## config.mk

```make
export PLATFORM = ihp-sg13g2
export DESIGN_NAME = relu_backward_mask_fifo_flat
export DESIGN_NICKNAME = d
export VERILOG_FILES = /design/src/rtl/relu_backward_mask_fifo_if.sv /design/src/rtl/relu_backward_mask_fifo.sv /design/src/flat_wrapper.sv
export SDC_FILE = /design/constraint.sdc
export NUM_CORES = 1
export LEC_CHECK = 0
export ABC_AREA = 1
export CORE_ASPECT_RATIO = 0.8
export CORE_MARGIN = 20
export CORE_UTILIZATION = 55
export DETAILED_ROUTE_END_ITERATION = 12
export DONT_BUFFER_PORTS = 1
export PLACE_DENSITY = 0.85
export SLEW_MARGIN = 40
export SYNTH_ARGS = -nofsm -noshare
export SYNTH_HDL_FRONTEND = slang
export SYNTH_SLANG_ARGS = --single-unit
```

## constraint.sdc

```tcl
create_clock -name clk -period 2.2 [get_ports clk]
set_input_delay 0.44 -clock clk [delete_from_list [all_inputs] [get_ports clk]]
set_output_delay 0.44 -clock clk [all_outputs]
set_load 0.005 [all_outputs]
```

## src/rtl/relu_backward_mask_fifo_if.sv

```systemverilog
// Handshake bundle for the ReLU backward mask FIFO: forward activation tap,
// upstream gradient input, output gradient stream and the occupancy count.
interface relu_backward_mask_fifo_if #(
    parameter int DATA_WIDTH = 32,
    parameter int DEPTH      = 64
);
    localparam int ADDR_W = $clog2(DEPTH);

    logic                  fwd_valid;
    logic [DATA_WIDTH-1:0] fwd_data;
    logic                  fwd_ready;

    logic                  grad_valid;
    logic [DATA_WIDTH-1:0] grad_data;
    logic                  grad_ready;

    logic                  gin_valid;
    logic [DATA_WIDTH-1:0] gin_data;
    logic                  gin_ready;

    logic [ADDR_W:0]       mask_count;

    // Producer/consumer side (layer datapath or testbench)
    modport master (
        output fwd_valid, fwd_data, grad_valid, grad_data, gin_ready,
        input  fwd_ready, grad_ready, gin_valid, gin_data, mask_count
    );

    // Mask FIFO side
    modport slave (
        input  fwd_valid, fwd_data, grad_valid, grad_data, gin_ready,
        output fwd_ready, grad_ready, gin_valid, gin_data, mask_count
    );
endinterface

```

## src/rtl/relu_backward_mask_fifo.sv

```systemverilog
// ReLU backward pass: stores one "x > 0" bit per forward activation in a
// circular buffer and replays the bits in order to gate upstream gradients.
// The output is a single registered stage with valid/ready backpressure.
module relu_backward_mask_fifo #(
    parameter  int DATA_WIDTH = 32,
    parameter  int DEPTH      = 64,
    localparam int ADDR_W     = $clog2(DEPTH)
) (
    input  logic clk,
    input  logic rst_n,
    input  logic flush,
    relu_backward_mask_fifo_if.slave bus
);

    localparam logic [ADDR_W:0] COUNT_FULL = (ADDR_W + 1)'(DEPTH);

    logic [DEPTH-1:0]      mask_mem;
    logic [ADDR_W-1:0]     wr_ptr;
    logic [ADDR_W-1:0]     rd_ptr;
    logic [ADDR_W:0]       count_q;
    logic                  gin_valid_q;
    logic [DATA_WIDTH-1:0] gin_data_q;

    logic mask_bit;
    logic push;
    logic pop;

    // Readiness comes only from registered state, so a bit pushed this cycle
    // is never popped in the same cycle and a full buffer refuses pushes
    // even when a pop is happening.
    assign mask_bit       = !bus.fwd_data[DATA_WIDTH-1] &&
                            (bus.fwd_data[DATA_WIDTH-2:0] != '0);
    assign bus.fwd_ready  = rst_n && !flush && (count_q != COUNT_FULL);
    assign bus.grad_ready = rst_n && !flush && (count_q != '0) &&
                            (!gin_valid_q || bus.gin_ready);
    assign push           = bus.fwd_valid  && bus.fwd_ready;
    assign pop            = bus.grad_valid && bus.grad_ready;

    assign bus.gin_valid  = gin_valid_q;
    assign bus.gin_data   = gin_data_q;
    assign bus.mask_count = count_q;

    // Mask storage has no reset; stale bits are unreachable once the
    // pointers and count are cleared.
    always_ff @(posedge clk) begin
        if (push) begin
            mask_mem[wr_ptr] <= mask_bit;
        end
    end

    // Pointers, occupancy and output stage; reset and flush both return
    // the block to an empty state and drop any held output.
    always_ff @(posedge clk) begin
        if (!rst_n || flush) begin
            wr_ptr      <= '0;
            rd_ptr      <= '0;
            count_q     <= '0;
            gin_valid_q <= 1'b0;
            gin_data_q  <= '0;
        end else begin
            if (push) begin
                wr_ptr <= wr_ptr + 1'b1;
            end
            if (pop) begin
                rd_ptr <= rd_ptr + 1'b1;
            end
            case ({push, pop})
                2'b10:   count_q <= count_q + 1'b1;
                2'b01:   count_q <= count_q - 1'b1;
                default: count_q <= count_q;
            endcase
            if (pop) begin
                gin_valid_q <= 1'b1;
                gin_data_q  <= mask_mem[rd_ptr] ? bus.grad_data : '0;
            end else if (gin_valid_q && bus.gin_ready) begin
                gin_valid_q <= 1'b0;
            end
        end
    end

endmodule

```

## src/flat_wrapper.sv

```systemverilog
// flat-port wrapper written by rule: the top's interface ports become plain ports
module relu_backward_mask_fifo_flat 
#(
    parameter  int DATA_WIDTH = 32,
    parameter  int DEPTH      = 64,
    localparam int ADDR_W     = $clog2(DEPTH)
)
  (clk, rst_n, flush, bus_fwd_valid, bus_fwd_data, bus_grad_valid, bus_grad_data, bus_gin_ready, bus_fwd_ready, bus_grad_ready, bus_gin_valid, bus_gin_data, bus_mask_count);
  relu_backward_mask_fifo_if #(.DATA_WIDTH(DATA_WIDTH), .DEPTH(DEPTH)) bus_i ();
  input  logic clk;
  input  logic rst_n;
  input  logic flush;
  input wire logic [$bits(bus_i.fwd_valid)-1:0] bus_fwd_valid;
  input wire logic [$bits(bus_i.fwd_data)-1:0] bus_fwd_data;
  input wire logic [$bits(bus_i.grad_valid)-1:0] bus_grad_valid;
  input wire logic [$bits(bus_i.grad_data)-1:0] bus_grad_data;
  input wire logic [$bits(bus_i.gin_ready)-1:0] bus_gin_ready;
  output wire logic [$bits(bus_i.fwd_ready)-1:0] bus_fwd_ready;
  output wire logic [$bits(bus_i.grad_ready)-1:0] bus_grad_ready;
  output wire logic [$bits(bus_i.gin_valid)-1:0] bus_gin_valid;
  output wire logic [$bits(bus_i.gin_data)-1:0] bus_gin_data;
  output wire logic [$bits(bus_i.mask_count)-1:0] bus_mask_count;
  assign bus_i.fwd_valid = bus_fwd_valid;
  assign bus_i.fwd_data = bus_fwd_data;
  assign bus_i.grad_valid = bus_grad_valid;
  assign bus_i.grad_data = bus_grad_data;
  assign bus_i.gin_ready = bus_gin_ready;
  assign bus_fwd_ready = bus_i.fwd_ready;
  assign bus_grad_ready = bus_i.grad_ready;
  assign bus_gin_valid = bus_i.gin_valid;
  assign bus_gin_data = bus_i.gin_data;
  assign bus_mask_count = bus_i.mask_count;
  relu_backward_mask_fifo #(.DATA_WIDTH(DATA_WIDTH), .DEPTH(DEPTH)) u_core (.clk(clk), .rst_n(rst_n), .flush(flush), .bus(bus_i));
endmodule
```

== After elaboration in Yosys (flattened, before gate mapping) ==
Cells that the tools add are included.

* $add $sub $neg: 4
* Order comparisons: 3
* Eq/ne operators: 3
* Muxes and demuxes: 9
* Reductions and logical operators: 19

{| class="wikitable"
|+ Operators by type and width
! kind !! number
|-
| 64-bit bitwise mux || 1
|-
| 32-bit two-way mux || 1
|-
| 31-bit nonzero test || 1
|-
| 6-bit by 7-bit less-than comparator with 1-bit output, second input constant || 2
|-
| 7-bit one-hot mux with 2 select lines || 1
|-
| 6-bit by 1-bit adder with 6-bit output, second input constant || 2
|-
| 1-bit logical AND || 9
|-
| 7-bit by 1-bit adder with 7-bit output, second input constant || 1
|-
| 7-bit inequality test, second input constant || 1
|-
| 7-bit nonzero test || 1
|-
| 7-bit by 1-bit subtractor with 7-bit output, second input constant || 1
|-
| 1-bit binary-select mux with 6-bit select || 1
|-
| 1-bit demux with 6-bit select || 1
|-
| 6-bit by 1-bit >= comparator with 1-bit output, second input constant || 1
|-
| 1-bit zero test || 4
|-
| 1-bit two-way mux || 4
|-
| 2-bit nonzero test || 2
|-
| 2-bit by 1-bit equality test with 1-bit output, second input constant || 1
|-
| 2-bit equality test, second input constant || 1
|-
| 1-bit logical OR || 2
|}

* Register bits after elaboration: 116
* Output and inout port bits: 42

== Longest topological paths before layout ==
Gate-level depths: netlist (run 1).

* Depth after elaboration: 7
* Mapped depth: 18
* Gate-level depth less buffers: 16

== Worst setup path after synthesis (run 1) ==
Ideal clock, no wire load.

* Kind: input -> register
* From: in rst_n
* To: reg u_core.count_q[5], in the netlist u_core.bus.mask_count[5]
* Library setup time: 0.120 ns
* Data arrival time: 1.534 ns
* Data required time: 2.080 ns
* Slack: 0.547 ns
* Stages on the path: 18
* Buffers on the path: 2
* Cells stage by stage: inv_2 -> nor2_2 -> buf_4 -> inv_1 -> nor2_1 -> nand2_2 -> nand2_2 -> buf_8 -> inv_1 -> nand2_1 -> nand2_2 -> nor2_2 -> nand2b_1 -> nand2_2 -> nand3_1 -> nand3_1 -> nand2_1 -> nor2_2

{| class="wikitable"
|+ RTL lines
! item !! line !! RTL
|-
| start: declaration || flat_wrapper.sv:11 || <nowiki>input logic rst_n;</nowiki>
|-
| 1-bit logical AND * (2 in series) || relu_backward_mask_fifo.sv:33 || <nowiki>assign bus.fwd_ready = rst_n && !flush && (count_q != COUNT_FULL);</nowiki>
|-
| via bus_fwd_ready || flat_wrapper.sv:18 || <nowiki>output wire logic [$bits(bus_i.fwd_ready)-1:0] bus_fwd_ready;</nowiki>
|-
| 1-bit logical AND * || relu_backward_mask_fifo.sv:36 || <nowiki>assign push = bus.fwd_valid && bus.fwd_ready;</nowiki>
|-
| 2-bit by 1-bit equality test with 1-bit output / 2-bit equality test (equally long branches) || relu_backward_mask_fifo.sv:67 || <nowiki>case ({push, pop})</nowiki>
|-
| 7-bit one-hot mux with 2 select lines / 2-bit nonzero test (equally long branches) || - ||
|-
| end signal: assignment || relu_backward_mask_fifo.sv:68 || <nowiki>2'b10: count_q <= count_q + 1'b1;</nowiki>
|-
| end signal: assignment || relu_backward_mask_fifo.sv:69 || <nowiki>2'b01: count_q <= count_q - 1'b1;</nowiki>
|-
| end signal: assignment || relu_backward_mask_fifo.sv:70 || <nowiki>default: count_q <= count_q;</nowiki>
|-
| end: declaration || relu_backward_mask_fifo.sv:20 || <nowiki>logic [ADDR_W:0] count_q;</nowiki>
|}

Mark *: on every way through the listed nets, which the timed path passes. The rest lies on a longest branch.
A chain may end at the register's enable or synchronous reset.

== Worst setup path after layout (run 1) ==
* From: reg u_core.rd_ptr[1]
* To: reg u_core.gin_data_q[30], in the netlist u_core.bus.gin_data[30]

* Cells in the longest elaborated chain, start to end: 3

{| class="wikitable"
|+ Ends and longest elaborated chain
! item !! line !! RTL
|-
| start: declaration || relu_backward_mask_fifo.sv:19 || <nowiki>logic [ADDR_W-1:0] rd_ptr;</nowiki>
|-
| start signal: assignment || relu_backward_mask_fifo.sv:65 || <nowiki>rd_ptr <= rd_ptr + 1'b1;</nowiki>
|-
| 1-bit binary-select mux with 6-bit select || relu_backward_mask_fifo.sv:74 || <nowiki>gin_data_q <= mask_mem[rd_ptr] ? bus.grad_data : '0;</nowiki>
|-
| 1-bit two-way mux (implied by the code) || relu_backward_mask_fifo.sv:74 ||
|-
| 32-bit two-way mux || relu_backward_mask_fifo.sv:74 ||
|-
| end signal: assignment || relu_backward_mask_fifo.sv:74 ||
|-
| end: declaration || relu_backward_mask_fifo.sv:22 || <nowiki>logic [DATA_WIDTH-1:0] gin_data_q;</nowiki>
|}

No other way between the ends. The select of a mux whose other input is x is not followed.

==> impl_metrics.tcl, run 1 <==
set metrics [dict create \
    drtIter0Drc 355 \
    cp_num_buf_inv 3 \
    layout_common_cells "177 x nand2_1, 116 x dfrbpq_1, 116 x tiehi" \
    critPathArrivalTime_ps 2100 \
    fin_util_pct 70.0 \
    fmax_mhz 537 \
    hold_buffers 0 \
    crit_path_top_delay_cell "dfrbpq_1" \
    p_sw_uw 976 \
    grt_max_degree 17 \
    grt_pass1_vias 5290 \
    netlist_area_um2 10600 \
    hold_viol_final 0 \
    antenna_found_initial 0 \
    required_ps 2430 \
    grt_pass1_wl_mm 36.1 \
    hold_end "u_core.bus.gin_data[19]$_SDFFE_PP0P_" \
    clockBufferDepth 3 \
    firstDrtPassIters 4 \
    drv_fanout 1 \
    nFillCells 816 \
    coreArea_um2 18800 \
    ant_nets 0 \
    clk_latency_ps 370 \
    max_cap_viol_count 0 \
    final_area_um2 13100 \
    final_common_cell "nand2_1" \
    power_frac_comb_pct 2.6 \
    violations "fanout limit" \
    worstSetupPathType "reg -> reg" \
    start_util_pct 56.7 \
    crit_path_max_fanout 8 \
    status "finished, violations left" \
    ys_ff_latch 116 \
    netSwitchingFraction_pct 16.2 \
    wl_mm 23.7 \
    synthCells 708 \
    r2r-start "u_core.rd_ptr[1]$_SDFFE_PP0P_" \
    post-route-min-period_ps 1860 \
    r2r_slack_ps 340 \
    r2r_end "u_core.bus.gin_data[30]$_SDFFE_PP0P_" \
    relSlewSlack_pct 72.2 \
    avgViaCountPerCell 6.13 \
    cts_setup_buffers 0 \
    port_buffers 0 \
    end_kind "flop" \
    die_area_um2 32100 \
    ys_seq_area_share_pct 53.5 \
    cpLargestDelayFamily "simple AND/OR/NAND/NOR gates" \
    synth_warnings 1 \
    diodes 0 \
    rr_worst_depth 13 \
    p_clk_share_pct 50.0 \
    placed_cell_area_um2 11600 \
    holdCritPathClass "in -> reg" \
    avgSynthCellArea_um2 15.0 \
    finalSetupTns_ps 0 \
    p_int_uw 5060 \
    std_cell_rows 32 \
    hp-start "bus_grad_data[19]" \
    ctsResizeCount 0 \
    htree_levels 5 \
    clock-sinks 116 \
    crit_start "u_core.rd_ptr[1]$_SDFFE_PP0P_" \
    ir_drop_mv 13.0 \
    slew_violations 0 \
    root_buffer "buf_8" \
    p_leak_uw 0.442 \
    taps 0 \
    post_drt_wl_per_cell_um 26.2 \
    die_x_um 195 \
    dpl.hpwl_mm 17.4 \
    drive_gt1_share_pct 8.31 \
    clk_pin_slew_ps 20 \
    finalSetupViolations 0 \
    drcViolationCount 0 \
    p_seq_share_pct 47.4 \
    finalCritPeriodShare_pct 84.7 \
    start_kind "flop" \
    crit_chain "inv_1 > nor2_2 > buf_1 > a22oi_1 > a21oi_1 > a21oi_1 > nand2b_1 > nand3_1 > nand3_1 > nand2_1 > buf_1 > nand2_1 > a21oi_1" \
    num_vias 5536 \
    grt-ovfl-total 0 \
    nets 963 \
    power_density_nw_per_um2 459 \
    place_congestion 0.537 \
    area_growth_pct 23.6 \
    num_io_pins 112 \
    synthDistinctLibCells 26 \
    grt_usage_pct 9.85 \
    rsz0062_at_grt "false" \
    holdPathStages 2 \
    worst_pin_slew_ps 696 \
    cp_slowest_stage_delay_ps 240 \
    fp.dieH_um 164 \
    cts_buffers 49 \
    cts_tree "built" \
    finalClockSkew_ps 7.22 \
    crit_top_cell "a21oi_1" \
]
-- worst max path at each step --
| stage | endpoint | slack (ps) | depth (start not counted) |
|---|---|---|---|
| 2_1_floorplan | u_core.bus.mask_count[5]$_SDFFE_PP0P_ | 550 | 18 |
| 3_3_place_gp | u_core.bus.mask_count[6]$_SDFFE_PP0P_ | 400 | 15 |
| 3_5_place_dp | u_core.bus.mask_count[6]$_SDFFE_PP0P_ | 300 | 15 |
| 4_1_cts | u_core.bus.gin_data[30]$_SDFFE_PP0P_ | 330 | 12 |
| 5_1_grt | u_core.bus.gin_data[30]$_SDFFE_PP0P_ | 120 | 12 |
| 6_report | u_core.bus.gin_data[30]$_SDFFE_PP0P_ | 340 | 13 |
-- cell type report --
cell class | count | area (um2) | share of cell area (%)
clock buffer | 49 | 1500 | 11.5
clock inverter | 12 | 65.3 | 0.497
timing repair buffer | 55 | 403 | 3.07
multi-input combinational | 513 | 4410 | 33.5
tie | 116 | 842 | 6.41
inverter | 42 | 232 | 1.77
sequential | 116 | 5680 | 43.3
-- routing by layer --
metal | GRT usage, % | wire [um] | vias to the layer above | share of wire [%]
Metal5 | 0 | 0 | - | 0
Metal4 | 0.115 | 1350 | 0 | 5.7
Metal3 | 14.5 | 9540 | 226 | 40
Metal2 | 26.4 | 12800 | 2569 | 54
Metal1 | - | - | 2741 | -
-- stage by stage --
stage               total power [uW]  setup WS, ps  cells  hold slack (ps)
finish                          6040           336    903              180
global route                    6180           122    903              161
detailed placement              3030           300    842              282
global placement                3020           401    842              278
CTS                             6040           326    903              164
floorplan                       2990           547    823              266
-- synthesized netlist by cell type --
master | count | area share (%)
a21oi_1 | 73 | 6.2
a21oi_2 | 1 | 0.14
a221oi_1 | 2 | 0.27
a22oi_1 | 7 | 0.71
and2_1 | 1 | 0.085
buf_1 | 28 | 1.9
buf_2 | 6 | 0.51
buf_4 | 1 | 0.14
buf_8 | 1 | 0.22
dfrbpq_1 | 116 | 53
inv_1 | 40 | 2.0
inv_2 | 2 | 0.14
nand2_1 | 177 | 12
nand2_2 | 7 | 0.72
nand2b_1 | 7 | 0.60
nand3_1 | 30 | 2.6
nand4_1 | 2 | 0.20
nor2_1 | 47 | 3.2
nor2_2 | 6 | 0.61
nor2b_1 | 2 | 0.17
nor3_1 | 16 | 1.4
nor3_2 | 8 | 1.2
nor4_1 | 7 | 0.72
o21ai_1 | 114 | 9.7
tiehi | 1 | 0.068
xnor2_1 | 6 | 0.82
-- flip-flops by register name (all words and copies together), names as in the netlist --
register	flops
u_core.rd_ptr	6
u_core.bus.gin_valid	1
u_core.wr_ptr	6
u_core.bus.mask_count	7
u_core.mask_mem	64
u_core.bus.gin_data	32
-- cell families after synthesis --
group / share of synthesized area [%]
compound gates: 17.1
xor+xnor: 0.820
buf+inv: 4.97
flops: 53.5
other cells: 0.0683
simple gates: 23.6
-- power groups by stage --
| stage | clock network, uW | registers (uW) | logic, uW |
|---|---|---|---|
| after CTS | 3030 | 2860 | 149 |
| after global routing | 3140 | 2860 | 177 |
| final | 3020 | 2860 | 156 |
| after global placement | 0 | 2880 | 139 |
| after detailed placement | 0 | 2880 | 146 |
| after floorplan | 0 | 2880 | 113 |
No activity file was read; power rests on OpenSTA's default activity.
==> run 2: changes to the inputs <==
--- a/config.mk
+++ b/config.mk
@@ -5,13 +5,13 @@
 export SDC_FILE = /design/constraint.sdc
 export NUM_CORES = 1
 export LEC_CHECK = 0
-export ABC_AREA = 1
+export ABC_AREA = 0
 export CORE_ASPECT_RATIO = 0.8
 export CORE_MARGIN = 20
 export CORE_UTILIZATION = 55
 export DETAILED_ROUTE_END_ITERATION = 12
 export DONT_BUFFER_PORTS = 1
-export PLACE_DENSITY = 0.85
+export PLACE_DENSITY = 0.84
 export SLEW_MARGIN = 40
 export SYNTH_ARGS = -nofsm -noshare
 export SYNTH_HDL_FRONTEND = slang
==> constraint.sdc (replaced) <==
create_clock -name clk -period 1.9 [get_ports clk]
set_input_delay 0.38 -clock clk [delete_from_list [all_inputs] [get_ports clk]]
set_output_delay 0.38 -clock clk [all_outputs]
set_load 0.005 [all_outputs]
==> impl_metrics.tcl, run 2 <==
set metrics [dict create \
    status "finished, violations left" \
    violations "fanout limit" \
    netSwitchingFraction_pct 15.9 \
    wl_mm 21.6 \
    ant_nets 0 \
    clock-sinks 116 \
    r2r_end "u_core.mask_mem[14]$_DFFE_PP_" \
    drv_fanout 1 \
    metal2_usage_pct 22.8 \
    p_clk_share_pct 50.2 \
    pre_cts_slack_ps 187 \
    top_usage_layer "Metal2" \
    grt_usage_pct 8.96 \
    fin_ws_ps 196 \
    cts_tree "built" \
    diodes 0 \
    fp.dieH_um 165 \
    rsz0062_at_grt "false" \
    finalClockSkew_ps 13.6 \
    ir_drop_mv 14.4 \
    grt-ovfl-total 0 \
    clk_latency_ps 370 \
    area_growth_pct 21.5 \
    crit_path_max_fanout 7 \
    synthFlopType "dfrbpq_1" \
    p_seq_share_pct 47.6 \
    taps 0 \
    crit_start "u_core.bus.mask_count[0]$_SDFFE_PP0P_" \
    r2r_slack_ps 200 \
    end_kind "flop" \
    ctsResizeCount 0 \
    avgViaCountPerCell 6.12 \
    ys_seq_area_share_pct 52.6 \
    start_kind "flop" \
    worst_pin_slew_ps 442 \
    finalSetupTns_ps 0 \
    die_x_um 197 \
    avgSynthCellArea_um2 19.2 \
    cts_buffers 49 \
    rr_worst_depth 6 \
    p_sw_uw 1110 \
    post_drt_wl_per_cell_um 29.1 \
    cts_setup_buffers 0 \
    synth_top_cell_by_area "dfrbpq_1" \
    grt_pass1_vias 4626 \
    post-route-min-period_ps 1700 \
    grtUsagemetal3_pct 13.9 \
    crit_path_top_delay_cell "nand3_1" \
    placed_cell_area_um2 11600 \
    p_leak_uw 0.461 \
    crit_chain "nor2_1 > and3_1 > nor2_1 > nand3_1 > nor2_1 > mux2_1" \
    crit_top_cell "nor2_1" \
    finalSetupViolations 0 \
    dpl.hpwl_mm 15.8 \
    layout_common_cells "116 x dfrbpq_1, 116 x tiehi, 83 x nor2_1" \
    max_cap_viol_count 0 \
    hold_viol_final 0 \
    netlist_top_cells_area "dfrbpq_1 53%, mux2_1 12%, nor2_1 5.6%, mux4_1 5.3%, nand2_1 4.7%" \
    coreArea_um2 18900 \
    use_metal4_pct 0.326 \
    power_frac_comb_pct 2.2 \
    relSlewSlack_pct 82.4 \
    drtIter0Drc 237 \
    port_buffers 0 \
    power_density_nw_per_um2 532 \
    die_area_um2 32500 \
    p_int_uw 5880 \
    fmax_mhz 587 \
    critPathArrivalTime_ps 1950 \
    holdPathStages 2 \
    cp_slowest_stage_delay_ps 410 \
    ys_ff_latch 116 \
    clockBufferDepth 3 \
    top_register "u_core.mask_mem" \
    netlist_area_um2 10800 \
    antenna_found_initial 0 \
    r2r-start "u_core.bus.mask_count[0]$_SDFFE_PP0P_" \
    synth_warnings 1 \
    whs_ps 124 \
    yosys.area.top_type_share_pct 52.6 \
    synthDistinctLibCells 34 \
    clk_pin_slew_ps 20 \
    synth_most_common_cell "dfrbpq_1" \
    final_area_um2 13100 \
    finalCritPeriodShare_pct 89.7 \
    synth_common_cells "116 x dfrbpq_1, 83 x nor2_1, 71 x mux2_1" \
    drive_gt1_share_pct 10.2 \
    slew_violations 0 \
    hold_buffers 0 \
    firstDrtPassIters 4 \
    std_cell_rows 32 \
    nets 803 \
    required_ps 2150 \
    holdCritPathClass "in -> reg" \
    place_congestion 0.541 \
    num_vias 4544 \
    largest_register_ffs 64 \
    start_util_pct 57.1 \
    num_io_pins 112 \
    grt_pass1_wl_mm 33.0 \
    endpoint "u_core.mask_mem[14]$_DFFE_PP_" \
    worstSetupPathType "reg -> reg" \
    drcViolationCount 0 \
    grt_max_degree 17 \
    htree_levels 5 \
    root_buffer "buf_8" \
    synthCells 563 \
]
-- run 2: cell types whose count changed in the layout (fill, tap and decap cells not counted), moves of 12 or more --
cell,before,now
nor2_1,47,83
inv_1,52,18
o21ai_1,114,35
nand3_1,30,15
a21oi_1,73,4
mux4_1,0,15
nand2_1,177,70
mux2_1,0,71
buf_1,53,41
-- run 2: power groups by stage --
stage	clock network [uW]	registers [uW]	logic (uW)
after floorplan	0	3350	118
final	3510	3330	156
after global routing	3650	3330	173
after detailed placement	0	3350	146
after CTS	3520	3330	149
after global placement	0	3350	142
-- run 2: critical path, delay by kind of cell (launching register included) --
kind,cells,cell delay [ps]
flops,1,260
mux,1,200
simple gates,5,1140
-- run 2: area by class of cell --
cell class / count / area (um2)
Inverter: 6 / 32.7
Tie cell: 116 / 842
Timing Repair Buffer: 50 / 414
Multi-Input combinational cell: 394 / 4600
Fill cell: 793 / 5790
Sequential cell: 116 / 5680
Clock inverter: 12 / 65.3
Clock buffer: 49 / 1500
-- run 2: cells by family after synthesis --
logic type,synth area share [%]
other,0.0671
buffers and inverters,4.83
XOR/XNOR,2.01
flip-flops,52.6
AO/OA/AOI/OAI,3.49
multiplexers,17.2
AND/OR/NAND/NOR,19.8
-- run 2: worst min path at each step --
stage | from | end | slack (ps)
after detailed placement | u_core.bus.gin_data[13]$_SDFFE_PP0P_ | u_core.bus.gin_data[13]$_SDFFE_PP0P_ | 300
after global placement | u_core.bus.gin_data[5]$_SDFFE_PP0P_ | u_core.bus.gin_data[5]$_SDFFE_PP0P_ | 290
after floorplan | u_core.bus.gin_data[0]$_SDFFE_PP0P_ | u_core.bus.gin_data[0]$_SDFFE_PP0P_ | 270
after CTS | bus_grad_data[2] | u_core.bus.gin_data[2]$_SDFFE_PP0P_ | 100
final | bus_grad_data[5] | u_core.bus.gin_data[5]$_SDFFE_PP0P_ | 120
after global routing | bus_grad_data[2] | u_core.bus.gin_data[2]$_SDFFE_PP0P_ | 90
-- run 2: metal layers --
metal,up-vias,wire [um]
Metal1,2275,-
Metal2,2158,11500
Metal3,103,9320
Metal4,8,672
Metal5,-,57
-- run 2: metrics by stage --
step | std cells | utilization [%] | total power [uW]
floorplan | 678 | - | 3470
global placement | 682 | 61.1 | 3500
detailed placement | 682 | 61.1 | 3500
global route | 743 | 69.4 | 7160
finish | 743 | 69.4 | 6990
CTS | 743 | 69.4 | 7000
==> run 3: changes to the inputs <==
--- a/config.mk
+++ b/config.mk
@@ -12,6 +12,7 @@
 export DETAILED_ROUTE_END_ITERATION = 12
 export DONT_BUFFER_PORTS = 1
 export PLACE_DENSITY = 0.84
+export REMOVE_ABC_BUFFERS = 1
 export SLEW_MARGIN = 40
 export SYNTH_ARGS = -nofsm -noshare
 export SYNTH_HDL_FRONTEND = slang
==> constraint.sdc (replaced) <==
create_clock -name clk -period 1.9 [get_ports clk]
set_input_delay 0.095 -clock clk [delete_from_list [all_inputs] [get_ports clk]]
set_output_delay 0.095 -clock clk [all_outputs]
set_load 0.005 [all_outputs]
==> impl_metrics.tcl, run 3 (same netlist as run 2, synthesis figures left out) <==
set metrics [dict create \
    wl_mm 24.0 \
    worst_pin_slew_ps 502 \
    die_area_um2 32500 \
    grt_pass1_wl_mm 36.2 \
    port_buffers 0 \
    drv_fanout 1 \
    grt_max_degree 17 \
    antenna_found_initial 1 \
    taps 0 \
    nets 839 \
    status "finished, violations left" \
    power_uw 7040 \
    num_vias 4807 \
    start_kind "flop" \
    crit_path_max_fanout 8 \
    drive_gt1_share_pct 9.50 \
    violations "fanout limit" \
    fin_util_pct 72.4 \
    power_density_nw_per_um2 514 \
    cts_tree "built" \
    die_x_um 197 \
    p_leak_uw 0.436 \
    grt_usage_pct 9.97 \
    start_util_pct 57.1 \
    htree_levels 5 \
    place_congestion 0.632 \
    holdCritPathClass "in -> reg" \
    relSlewSlack_pct 80.0 \
    post_drt_wl_per_cell_um 30.8 \
    std_cell_rows 32 \
    drtIter0Drc 300 \
    root_buffer "buf_8" \
    hold_viol_final 0 \
    clockBufferDepth 3 \
    rsz0062_at_grt "false" \
    finalSetupViolations 0 \
    dpl.hpwl_mm 16.3 \
    end_kind "flop" \
    max_cap_viol_count 0 \
    wl_metal2_mm 12.3 \
    ant_nets 0 \
    required_ps 2090 \
    drcViolationCount 0 \
    wl_metal4_mm 1.36 \
    fp.dieH_um 165 \
    top_register "u_core.mask_mem" \
    fmax_mhz 559 \
    cts_buffers 49 \
    diodes 0 \
    grt-ovfl-total 0 \
    clock-sinks 116 \
    area_growth_pct 26.7 \
    layout_common_cells "116 x dfrbpq_1, 116 x tiehi, 83 x nor2_1" \
    largest_register_ffs 64 \
    worstSetupPathType "reg -> reg" \
    r2r_slack_ps 110 \
    coreArea_um2 18900 \
    ir_drop_mv 5.00 \
    post-route-min-period_ps 1790 \
    avgViaCountPerCell 6.17 \
    clk_pin_slew_ps 30 \
    clk_latency_ps 370 \
    num_io_pins 112 \
    finalCritPeriodShare_pct 94.2 \
    dr_wl_metal3_mm 10.3 \
    firstDrtPassIters 5 \
    slew_violations 0 \
    critPathArrivalTime_ps 1980 \
    grt_pass1_vias 4859 \
    finalClockSkew_ps 15.6 \
]
==> run 3: changes by cell type in the layout (fill, tap and decap cells not counted), sizes merged <==
cell / change
buf: -1
dlygate4sd3: +37
==> run 3: final timing paths <==
check	startpoint	to	cells after the start
setup reg to reg	u_core.rd_ptr[2]$_SDFFE_PP0P_	u_core.bus.gin_data[27]$_SDFFE_PP0P_	8
hold / removal	rst_n	u_core.bus.gin_data[28]$_SDFFE_PP0P_	4
setup / recovery	u_core.rd_ptr[2]$_SDFFE_PP0P_	u_core.bus.gin_data[27]$_SDFFE_PP0P_	8
hold reg to reg	u_core.bus.gin_data[3]$_SDFFE_PP0P_	u_core.bus.gin_data[3]$_SDFFE_PP0P_	2
==> run 3: stage by stage <==
step | TNS (ps) | instances | worst slack (ps) | hold WS (ps) | area, um2
after CTS | 0 | 777 | 41.5 | 10.4 | 13700
after floorplan | -8050 | 632 | -253 | 200 | 11200
after detailed placement | 0 | 679 | 102 | 206 | 11500
after global routing | 0 | 779 | 13.1 | 28.2 | 13700
after global placement | 0 | 679 | 169 | 203 | 11500
final | 0 | 779 | 111 | 21.0 | 13700
==> run 3: timing repair <==
action                                  in CTS  in global routing
gates resized for setup                      0                  1
endpoints found under the hold margin       37                  0
setup buffers                                0                  2
hold buffers                                37                  0
endpoints found under the setup margin       0                 27
==> run 3: cell type report <==
type / instances / area [um2]
Tie cell: 116 / 842
Fill cell: 750 / 5220
Clock buffer: 49 / 1500
Sequential cell: 116 / 5680
Inverter: 6 / 32.7
Multi-Input combinational cell: 394 / 4600
Timing Repair Buffer: 86 / 978
Clock inverter: 12 / 65.3
==> run 3: critical path: stages, from the launching register on <==
cell	delay [ps]
dfrbpq_1	370
buf_1	220
mux4_1	140
mux2_1	110
nor3_1	40
nor4_1	210
a22oi_1	140
buf_2	160
o21ai_1	220
==> run 3: per-layer routing <==
metal / share of wire, % / vias up / track usage, %
Metal1: - / 2338 / -
Metal2: 51 / 2262 / 25.6
Metal3: 43 / 205 / 15.1
Metal4: 5.6 / 2 / 0.609
Metal5: 0.025 / - / 0
==> run 3: power breakdown <==
| part | switching (uW) | internal, uW | total, uW |
|---|---|---|---|
| clock | 1000 | 2510 | 3510 |
| sequential | 4.92 | 3320 | 3330 |
| combinational | 123 | 81.9 | 205 |
